`src/rtl/dmem_arb_pkg.sv`:
```
// Shared types and constants for the data-memory arbiter.
// addr_bad() is only referenced when DMEM_ARB_ERR_EN is defined.
package dmem_arb_pkg;

    typedef enum logic {
        IDLE,
        ACCESS
    } arb_state_e;

    localparam int unsigned REQ_CPU    = 0;
    localparam int unsigned REQ_LDR    = 1;
    localparam int unsigned DMEM_WORDS = 1024;
    localparam int unsigned WORD_AW    = $clog2(DMEM_WORDS);

    // Callers zero-extend their address to 64 bits; misaligned or beyond 4 KB is bad.
    function automatic logic addr_bad(input logic [63:0] a);
        return (a[1:0] != 2'b00) || (a[63:12] != '0);
    endfunction

endpackage

```
`src/rtl/dmem_arb_pick.sv`:
```
// Combinational winner select: CPU priority, loader lock bursts and starvation relief.
module dmem_arb_pick
    import dmem_arb_pkg::*;
#(
    parameter int unsigned STARVE_LIMIT = 8,
    parameter int unsigned CW           = 4
) (
    input  logic               [1:0] req,
    input  logic                     lock,
    input  logic                     last_win,
    input  logic [1:0][CW-1:0]       wait_cnt,
    output logic                     win
);

    always_comb begin
        win = 1'(REQ_CPU);
        if (req == 2'b10) begin
            win = 1'(REQ_LDR);
        end else if (req == 2'b01) begin
            win = 1'(REQ_CPU);
        end else if (lock && (last_win == 1'(REQ_LDR)) &&
                     (wait_cnt[REQ_CPU] < CW'(STARVE_LIMIT))) begin
            win = 1'(REQ_LDR);
        end else if (wait_cnt[REQ_LDR] >= CW'(STARVE_LIMIT)) begin
            win = 1'(REQ_LDR);
        end else begin
            win = 1'(REQ_CPU);
        end
    end

endmodule

```
`src/rtl/dmem_arbiter.sv`:
```
// Two-requester arbiter/sequencer for the 1024 x 32 data memory (CPU = 0, loader = 1).
// Define DMEM_ARB_ERR_EN to flag misaligned/out-of-range accesses on err_o.
module dmem_arbiter
    import dmem_arb_pkg::*;
#(
    parameter int unsigned STARVE_LIMIT = 8,
    parameter int unsigned AW           = 32
) (
    input  logic                 clk,
    input  logic                 rst,
    input  logic [1:0]           req_i,
    input  logic [1:0]           we_i,
    input  logic [1:0][AW-1:0]   addr_i,
    input  logic [1:0][31:0]     wdata_i,
    input  logic                 lock_i,
    output logic [1:0]           gnt_o,
    output logic [1:0]           rvalid_o,
    output logic [31:0]          rdata_o,
    output logic [1:0]           err_o,
    output logic                 mem_we,
    output logic [31:0]          mem_addr,
    output logic [31:0]          mem_wdata,
    input  logic [31:0]          mem_rdata
);

    localparam int unsigned CW = $clog2(STARVE_LIMIT + 1);

    arb_state_e          state, state_nx;
    logic                win_q, pick_win, last_win;
    logic [1:0][CW-1:0]  wait_cnt;
    logic [31:0]         addr_q, wdata_q;
    logic                acc, cur_we, cur_bad;
    logic [AW-1:0]       cur_addr;
    logic [31:0]         access_addr;

    dmem_arb_pick #(
        .STARVE_LIMIT (STARVE_LIMIT),
        .CW           (CW)
    ) u_pick (
        .req      (req_i),
        .lock     (lock_i),
        .last_win (last_win),
        .wait_cnt (wait_cnt),
        .win      (pick_win)
    );

    assign acc         = (state == ACCESS);
    assign cur_addr    = addr_i[win_q];
    assign cur_we      = we_i[win_q];
    assign access_addr = {{(32 - WORD_AW - 2){1'b0}}, cur_addr[WORD_AW+1:2], 2'b00};

`ifdef DMEM_ARB_ERR_EN
    assign cur_bad = addr_bad(64'(cur_addr));

    always_ff @(posedge clk) begin
        if (rst) begin
            err_o <= '0;
        end else begin
            err_o <= '0;
            if (acc && cur_bad) err_o[win_q] <= 1'b1;
        end
    end
`else
    logic unused_addr_bits;
    assign unused_addr_bits = ^{cur_addr[AW-1:WORD_AW+2], cur_addr[1:0]};
    assign cur_bad          = 1'b0;
    assign err_o            = '0;
`endif

    always_comb begin
        state_nx  = state;
        gnt_o     = '0;
        mem_we    = 1'b0;
        mem_addr  = addr_q;
        mem_wdata = wdata_q;
        case (state)
            IDLE: begin
                if (|req_i) state_nx = ACCESS;
            end
            ACCESS: begin
                state_nx  = IDLE;
                gnt_o     = 2'b01 << win_q;
                mem_addr  = access_addr;
                mem_we    = cur_we && !cur_bad && !rst;
                if (cur_we) mem_wdata = wdata_i[win_q];
            end
            default: state_nx = IDLE;
        endcase
    end

    always_ff @(posedge clk) begin
        if (rst) begin
            state    <= IDLE;
            win_q    <= 1'(REQ_CPU);
            last_win <= 1'(REQ_CPU);
            wait_cnt <= '0;
            addr_q   <= '0;
            wdata_q  <= '0;
            rdata_o  <= '0;
            rvalid_o <= '0;
        end else begin
            state    <= state_nx;
            rvalid_o <= '0;
            if (state == IDLE && |req_i) win_q <= pick_win;
            if (acc) begin
                last_win <= win_q;
                addr_q   <= access_addr;
                if (cur_we) wdata_q <= wdata_i[win_q];
                if (!cur_we && !cur_bad) begin
                    rvalid_o[win_q] <= 1'b1;
                    rdata_o         <= mem_rdata;
                end
            end
            // A dropped request or a grant both forfeit accumulated wait.
            for (int unsigned i = 0; i < 2; i++) begin
                if (!req_i[i] || gnt_o[i]) begin
                    wait_cnt[i] <= '0;
                end else if (wait_cnt[i] < CW'(STARVE_LIMIT)) begin
                    wait_cnt[i] <= wait_cnt[i] + 1'b1;
                end
            end
        end
    end

endmodule

```
`config.mk`:
```
export PLATFORM = ihp-sg13g2
export DESIGN_NAME = dmem_arbiter
export DESIGN_NICKNAME = d
export VERILOG_FILES = /design/src/rtl/dmem_arb_pkg.sv /design/src/rtl/dmem_arb_pick.sv /design/src/rtl/dmem_arbiter.sv
export SDC_FILE = /design/constraint.sdc
export NUM_CORES = 1
export LEC_CHECK = 0
export BUFFER_PORTS_ARGS = -buffer_cell sg13g2_buf_4
export CAP_MARGIN = 20
export CORE_ASPECT_RATIO = 1.4
export CORE_MARGIN = 20
export CORE_UTILIZATION = 45
export DETAILED_ROUTE_END_ITERATION = 10
export GPL_TIMING_DRIVEN = 1
export PLACE_DENSITY = 0.73
export SYNTH_ARGS = -nofsm -noshare
export SYNTH_HDL_FRONTEND = slang
export SYNTH_SLANG_ARGS = --single-unit
```
`constraint.sdc`:
```
create_clock -name clk -period 2.5 [get_ports clk]
set_clock_uncertainty 0.05 [all_clocks]
set_input_delay 0.125 -clock clk [delete_from_list [all_inputs] [get_ports clk]]
set_output_delay 0.125 -clock clk [all_outputs]
set_load 0.01 [all_outputs]
```
==> results.json, run 1 <==
{
  "grt_first_pass_wirelength_um": 34900,
  "well_tap_count": 0,
  "fin_total_pwr_w": 0.00445,
  "yosysWarnings": 1,
  "whs_path_depth": 3,
  "crit_end": "mem_wdata[1]",
  "port-buffer-count": 223,
  "min_path_type": "input port to flip-flop",
  "drv_cap": 0,
  "rsz0062_at_grt": "no",
  "tightest_slew_ps": 236,
  "dieWidth_um": 171,
  "die_area_mm2": 0.0382,
  "critPathKind": "flip-flop to output pin",
  "power_frac_seq": 0.554,
  "routed_wl_um": 22700,
  "finalMaxSlewViolations": 0,
  "yosysTopAreaCellShare": 0.493,
  "outcome": "complete, but fails checks",
  "multi_input_area_mm2": 0.00474,
  "combinationalPowerShare": 0.122,
  "place_congestion": 0.600,
  "fp.coreArea_mm2": 0.0232,
  "synth_xor_area_frac": 0.00536,
  "clk_latency_ps": 290,
  "switching_share": 0.159,
  "cts.sinks": 109,
  "regArea_mm2": 0.00534,
  "yosys.area_share.simple": 0.177,
  "synth_compound_area_frac": 0.00536,
  "synth_area_mm2": 0.0108,
  "setup_viol": 0,
  "ys_seq_area_frac": 0.493,
  "arrival_ps": 1710,
  "peakVddDrop_mv": 4.12,
  "ff2ff_path_depth": 6,
  "internal-power_w": 0.00374,
  "postPlaceCellArea_mm2": 0.0145,
  "fin_crit_sh": 0.754,
  "nets": 1061,
  "grt_usage": 0.0809,
  "crit_start": "win_q",
  "cts_tree": "done",
  "cts_buffers": 17,
  "hold_viol": 0,
  "r2r_end": "wdata_q[1]",
  "synthTopCellsByCount": "148 x mux2_1, 122 x nor2b_1, 109 x dfrbpq_1",
  "h-tree-depth": 4,
  "grt_pass1_vias": 4900,
  "fmax_mhz": 531,
  "synthCells": 528,
  "synthFlopType": "dfrbpq_1",
  "placementRows": 47,
  "critPathRequiredTime_ps": 2330,
  "clock-root-buffer": "buf_8",
  "grt_max_degree": 17,
  "pre_cts_slack_ps": 877,
  "drt-initial-drc-count": 122,
  "synth_most_common_cell": "mux2_1",
  "num_antenna_cells": 0,
  "startpoint_type": "flip-flop",
  "antenna_found_initial": 0,
  "violations": "fanout limit",
  "setup_ws_ps": 616,
  "r2r_setup_slack_ps": 940,
  "slew_headroom": 0.906,
  "io-pin-count": 270,
  "ctsResizeCount": 0,
  "wl_per_cell_um": 25.4,
  "via_per_inst": 4.84,
  "drc": 0,
  "vias": 4332,
  "fin_tns_setup_ps": 0,
  "ys_types": 29,
  "cp-end-kind": "output pin",
  "r2r_start": "win_q",
  "grt_overflow": 0,
  "post_synth_mux_area_share": 0.250,
  "syn2layout_area_growth_pct": 41.9,
  "initial_utilization": 0.467,
  "syn_avg_cell_area_um2": 20.5,
  "synthTopCellsByArea": "dfrbpq_1 49%, mux2_1 25%, nor2b_1 10%",
  "synth_comb_area_leader": "multiplexers",
  "period_minus_slack_ps": 1880,
  "clock_path_buffers": 2,
  "ys_seq_elements": 109,
  "clkPwrFrac": 0.324,
  "post-cts-setup-buffers": 0,
  "fill_cells": 1121,
  "die-height_um": 224,
  "critPathMaxFanout": 8,
  "cts.clk_slew.worst_paths_ps": 30,
  "final_area_mm2": 0.0154,
  "p_sw_w": 0.000705,
  "drtPass1Iterations": 4,
  "synth_top_area_cell": "dfrbpq_1",
  "dp_hpwl_um": 19300,
  "p_per_area_mw_per_mm2": 290,
  "postRouteAntennaNets": 0,
  "p_leak_nw": 618,
  "drive_above_1_share": 0.275,
  "drv_fanout": 1
}
[per-layer routing]
metal | wire [um] | global-route usage | part of all wire
Metal2 | 12300 | 0.199 | 0.54
Metal3 | 10400 | 0.131 | 0.46
Metal4 | 125 | 0 | 0.0055
Metal5 | 0 | 0 | 0
[worst max-delay path, cell delays in order, from the launching register on]
cell      delay, ps
dfrbpq_1        240
buf_1           200
buf_1           230
buf_1           260
mux2_1          240
mux2_1          140
buf_4            90
[metrics by stage]
step,cells,hold WS [ps],utilization
2_1_floorplan,637,135,-
3_3_place_gp,872,214,0.627
3_5_place_dp,872,219,0.627
4_1_cts,895,19.4,0.662
5_1_grt,895,18.3,0.662
6_report,895,39.5,0.662
[power by group through the flow]
stage,Combinational [W],Sequential [W],Clock (W)
after detailed placement,0.000541,0.00249,0
after global placement,0.000534,0.00248,0
after floorplan,0.000320,0.00248,0
after CTS,0.000548,0.00246,0.00147
final,0.000544,0.00246,0.00144
after global routing,0.000588,0.00247,0.00154
[cells by family (layout without fill, tap and decap cells)]
logic type | Yosys count | count (layout)
flops | 109 | 109
other cells | 2 | 111
simple gates | 211 | 211
compound gates | 6 | 6
buf+inv | 47 | 305
xor+xnor | 4 | 4
mux | 149 | 149
[timing repair]
action / CTS / global route
hold buffers: 3 / 0
endpoints found under the hold margin: 5 / 0
setup endpoints to repair: 0 / 0
[state kept, by name, summed over array words and instances (netlist names)]
name      flops
win_q         1
wdata_q      32
last_win      1
wait_cnt      8
acc           1
addr_q       32
rdata_o      32
rvalid_o      2
[layout make-up]
class	instances	share of cell area
multi-input cells	370	0.309
inverters	5	0.00189
clock buffers	17	0.0488
clock inverters	3	0.00106
repair buffers	280	0.240
flip-flops and latches	109	0.348
tie cells	111	0.0524
[worst min path at each step]
| stage | to | from | slack, ps |
|---|---|---|---|
| floorplan | rvalid_o[0] | we_i[0] | 140 |
| global placement | rvalid_o[0] | we_i[0] | 210 |
| detailed placement | rvalid_o[0] | we_i[0] | 220 |
| CTS | rdata_o[29] | mem_rdata[29] | 20 |
| global route | rdata_o[13] | mem_rdata[13] | 20 |
| finish | rdata_o[2] | mem_rdata[2] | 40 |
[placed cells by master, fill, tap and decap left out, types with 2 or more instances in the layout]
cell           synthesis  layout
nand3_1                3       3
tiehi                  1     109
nand2_1                2       2
nor2_1                 8       8
buf_2                  7       2
a21oi_1                4       4
xor2_1                 2       2
nor3_1                 3       3
buf_4                  1     223
mux2_1               148     148
and2_1                64      64
dlygate4sd3_1          0       3
tielo                  1       2
xnor2_1                2       2
dfrbpq_1             109     109
nand3b_1               4       4
nor2b_1              122     122
buf_16                 6      16
inv_1                  4       7
buf_1                 19      52
No activity file was read; power rests on OpenSTA's default activity.
==> run 2, diff against run 1 <==
PLACE_DENSITY = 0.76   (was 0.73)
clock period = 1.7 ns   (was 2.5 ns; I/O delays follow)
==> run 2 against run 1 <==
Net effect:
- the run still ends with fanout limit unresolved
- worst setup slack worse by 520 ps
- non-clock buffer count grew 33
- via count increased by 5.2%
- largest cell class unchanged
- highest routed layer unchanged
==> results.json, run 2 (synthesis results as in run 1) <==
{
  "outcome": "complete, but fails checks",
  "violations": "fanout limit",
  "slowest_stage": "buf_1",
  "rsz0062_at_grt": "no",
  "grt_overflow": 0,
  "clock-root-buffer": "buf_8",
  "drive_above_1_share": 0.275,
  "postPlaceCellArea_mm2": 0.0146,
  "h-tree-depth": 4,
  "path_cells": "mux2_2 > nand2_2 > buf_2 > buf_1 > mux2_1 > buf_4",
  "routed_wl_um": 23900,
  "place_congestion": 0.596,
  "cts_buffers": 17,
  "pre_cts_slack_ps": 378,
  "cts.sinks": 109,
  "peakVddDrop_mv": 5.51,
  "fin_tns_setup_ps": 0,
  "wl_metal2_um": 13100,
  "clk_latency_ps": 290,
  "nets": 1094,
  "well_tap_count": 0,
  "drc": 0,
  "placementRows": 47,
  "postRouteAntennaNets": 0,
  "drv_cap": 0,
  "clock_path_buffers": 2,
  "path_delay_family": "buffers and inverters",
  "syn2layout_area_growth_pct": 47.2,
  "via_per_inst": 4.91,
  "fp.coreArea_mm2": 0.0232,
  "grt_first_pass_wirelength_um": 36300,
  "initial_utilization": 0.467,
  "vias": 4559,
  "die_area_mm2": 0.0382,
  "port-buffer-count": 223,
  "dieWidth_um": 171,
  "metal2_usage": 0.213,
  "drt-initial-drc-count": 112,
  "critPathKind": "flip-flop to output pin",
  "cp-end-kind": "output pin",
  "wl_per_cell_um": 25.7,
  "metal4_usage": 0,
  "wl_metal4_um": 97,
  "p_per_area_mw_per_mm2": 416,
  "cpPeakStageDelay_ps": 210,
  "hold_viol": 0,
  "cts.clk_slew.worst_paths_ps": 30,
  "utilization": 0.687,
  "wl_metal3_um": 10700,
  "layout_common_cells": "225 x buf_4, 148 x mux2_1, 122 x nor2b_1",
  "fin_crit_sh": 0.945,
  "final_area_mm2": 0.0159,
  "tightest_slew_ps": 215,
  "finalMaxSlewViolations": 0,
  "dp_hpwl_um": 19300,
  "critPathMaxFanout": 8,
  "fmax_mhz": 623,
  "drtPass1Iterations": 4,
  "arrival_ps": 1470,
  "slew_headroom": 0.914,
  "grt_pass1_vias": 5031,
  "grt_max_degree": 17,
  "cts_tree": "done",
  "p_leak_nw": 607,
  "metal3_usage": 0.132,
  "layout_commonest_cell": "buf_4",
  "setup_ws_ps": 94.0,
  "period_minus_slack_ps": 1610,
  "busiest_layer": "Metal2",
  "io-pin-count": 270,
  "setup_viol": 0,
  "min_path_type": "input port to flip-flop",
  "post-cts-setup-buffers": 0,
  "antenna_found_initial": 0,
  "critPathRequiredTime_ps": 1560,
  "reg_top3": "addr_q (32), rdata_o (32), wdata_q (32)",
  "worst_hold_slack_ps": 15.3,
  "startpoint_type": "flip-flop",
  "grt_usage": 0.0844,
  "die-height_um": 224,
  "worst-path-buf-inv": 3,
  "num_antenna_cells": 0,
  "drv_fanout": 1
}
==> run 2: worst paths after layout <==
path                       from       endpoint  slack (ps)  cells after the start
setup / recovery          win_q  mem_wdata[29]          90                      6
hold / removal    mem_rdata[10]    rdata_o[10]          20                      3
setup reg to reg          win_q    wdata_q[29]         450                      5
hold reg to reg        last_win       last_win         260                      2
==> run 2: through the flow <==
stage          cells  total power (W)
6_report         928          0.00662
4_1_cts          926          0.00667
2_1_floorplan    637          0.00412
3_3_place_gp     873          0.00444
5_1_grt          928          0.00682
3_5_place_dp     873          0.00446
==> run 2: report_power, final <==
group	switching [W]	total [W]	internal, W
clock	0.000730	0.00214	0.00141
combinational	0.000315	0.000860	0.000545
sequential	0.0000308	0.00362	0.00359
==> run 2: final cells by class <==
| cell class | count | area (um^2) |
|---|---|---|
| clock buffers | 17 | 749 |
| clock inverters | 3 | 16.3 |
| fillers | 1012 | 7260 |
| inverters | 5 | 29.0 |
| multi-input cells | 370 | 4740 |
| flip-flops and latches | 109 | 5340 |
| tie cells | 111 | 806 |
| repair buffers | 313 | 4250 |
==> run 2: per-layer routing <==
layer,vias to the layer above,part of all wire
Metal1,2517,-
Metal2,2014,0.55
Metal3,28,0.45
Metal4,0,0.0041
Metal5,-,0
==> run 2: repair_timing <==
item                       4_1_cts  5_1_grt
setup endpoints to repair        0       13
resized for setup                0        1
hold endpoints to repair        40        2
hold buffers                    33        2
==> run 2: worst register-to-register path: cells and delay by family (launching register included) <==
kind                   cells  stage delay (ps)
multiplexers               2              390
flip-flops                 1              190
AND/OR/NAND/NOR            1              110
buffers and inverters      2              380
==> run 3, diff against run 2 <==
CORE_UTILIZATION = 35   (was 45)
PLACE_DENSITY = 0.61   (was 0.76)
==> run 3 against run 2 <==
Net effect:
- the flow still finishes with violations (fanout limit)
- cell area about the same
- global-route usage fell by 1.4 points
- die area up 22%
- largest power group unchanged
- clock power about the same
- utilization decreased by 16 points
- wire length rose by 1.7%
- clock-buffer cell count is the same
- sequential power about the same
- critical path type unchanged
==> results.json, run 3 (synthesis results as in run 1) <==
{
  "syn2layout_area_growth_pct": 47.2,
  "min_to": "rvalid_o[1]",
  "setup_viol": 0,
  "clkPwrFrac": 0.326,
  "wl_metal4_um": 18,
  "grt_usage": 0.0709,
  "cts.sinks": 109,
  "arrival_ps": 1420,
  "r2r_start": "win_q",
  "antenna_found_initial": 0,
  "period_minus_slack_ps": 1560,
  "drt-initial-drc-count": 103,
  "grt_pass1_vias": 5180,
  "internal-power_w": 0.00555,
  "h-tree-depth": 4,
  "layout_common_cells": "223 x buf_4, 148 x mux2_1, 122 x nor2b_1",
  "critPathRequiredTime_ps": 1560,
  "grt_max_degree": 17,
  "outcome": "complete, but fails checks",
  "final_area_mm2": 0.0159,
  "fp.coreArea_mm2": 0.0303,
  "hold_buffers": 35,
  "r2r_setup_slack_ps": 420,
  "switching_share": 0.164,
  "nets": 1096,
  "reg_top3": "addr_q (32), rdata_o (32), wdata_q (32)",
  "peakVddDrop_mv": 8.44,
  "cts.clk_slew.worst_paths_ps": 30,
  "grt_first_pass_wirelength_um": 37500,
  "port-buffer-count": 223,
  "p_leak_nw": 1040,
  "dp_hpwl_um": 20200,
  "fmax_mhz": 642,
  "min_path_type": "input port to flip-flop",
  "cts_buffers": 17,
  "tightest_slew_ps": 278,
  "vias": 4443,
  "die_area_mm2": 0.0468,
  "fill_cells": 1629,
  "via_per_inst": 4.78,
  "finalMaxSlewViolations": 0,
  "well_tap_count": 0,
  "min_from": "rst",
  "dieWidth_um": 189,
  "clock_path_buffers": 2,
  "startpoint_type": "flip-flop",
  "placementRows": 54,
  "wl_metal2_um": 13000,
  "drv_cap": 0,
  "p_sw_w": 0.00109,
  "num_antenna_cells": 0,
  "drc": 0,
  "wl_per_cell_um": 26.1,
  "postRouteAntennaNets": 0,
  "whs_path_depth": 3,
  "layout_commonest_cell": "buf_4",
  "die-height_um": 248,
  "drtPass1Iterations": 4,
  "r2r_end": "wdata_q[31]",
  "fin_cells": 930,
  "initial_utilization": 0.358,
  "slew_headroom": 0.889,
  "combinationalPowerShare": 0.129,
  "cp-end-kind": "output pin",
  "post-cts-setup-buffers": 0,
  "place_congestion": 0.584,
  "power_frac_seq": 0.546,
  "clk_latency_ps": 290,
  "critPathMaxFanout": 8,
  "dp.cells": 875,
  "ctsResizeCount": 0,
  "io-pin-count": 270,
  "ff2ff_path_depth": 5,
  "routed_wl_um": 24300,
  "p_per_area_mw_per_mm2": 417,
  "hold_viol": 0,
  "wl_metal3_um": 11300,
  "pre_cts_slack_ps": 413,
  "rsz0062_at_grt": "no",
  "cts_tree": "done",
  "grt_overflow": 0,
  "critPathKind": "flip-flop to output pin",
  "drv_fanout": 1,
  "drive_above_1_share": 0.269,
  "fin_tns_setup_ps": 0,
  "fin_crit_sh": 0.917,
  "clock-root-buffer": "buf_8",
  "setup_ws_ps": 142,
  "violations": "fanout limit",
  "postPlaceCellArea_mm2": 0.0146
}
[run 3: changes by cell type in the layout (fill, tap and decap cells not counted)]
cell   previous run  this run
buf_2             8         5
buf_1            44        51
buf_4           225       223
[run 3: worst max path at each step]
stage          startpoint       endpoint  slack (ps)  depth (start not counted)
2_1_floorplan       win_q    wdata_q[10]         700                          6
3_3_place_gp        win_q    wdata_q[23]         430                          5
3_5_place_dp        win_q    wdata_q[29]         410                          5
4_1_cts             win_q  mem_wdata[10]          90                          6
5_1_grt             win_q  mem_wdata[23]           2                          5
6_report            win_q  mem_wdata[10]         140                          6
[run 3: power groups by stage]
stage	clock (W)	combinational, W	sequential, W
CTS	0.00223	0.000865	0.00362
detailed placement	0	0.000808	0.00365
floorplan	0	0.000470	0.00365
global route	0.00231	0.000929	0.00363
finish	0.00216	0.000855	0.00362
global placement	0	0.000801	0.00365
[run 3: cell type report]
type / count / area (um^2) / share of cell area
timing repair buffer: 315 / 4250 / 0.267
inverter: 5 / 29.0 / 0.00182
tie: 111 / 806 / 0.0506
clock inverter: 3 / 16.3 / 0.00103
multi-input combinational: 370 / 4740 / 0.298
sequential: 109 / 5340 / 0.335
clock buffer: 17 / 749 / 0.0470
[run 3: worst max-delay path, stage by stage, from the launching register on]
cell	delay, ps
dfrbpq_1	200
mux2_2	200
nand2_2	100
buf_8	110
buf_1	210
mux2_1	220
buf_4	80
[run 3: metrics by stage]
stage	power, W	hold slack, ps	utilization
floorplan	0.00412	95.1	-
global placement	0.00445	176	0.482
detailed placement	0.00446	177	0.482
CTS	0.00672	9.70	0.526
global route	0.00687	25.2	0.526
finish	0.00664	26.4	0.526
[run 3: metal layers]
layer | part of all wire | track usage | vias to the layer above
Metal4 | 0.00074 | 0 | 0
Metal3 | 0.47 | 0.117 | 6
Metal2 | 0.53 | 0.172 | 1914
Metal5 | 0 | 0 | -
Metal1 | - | - | 2523
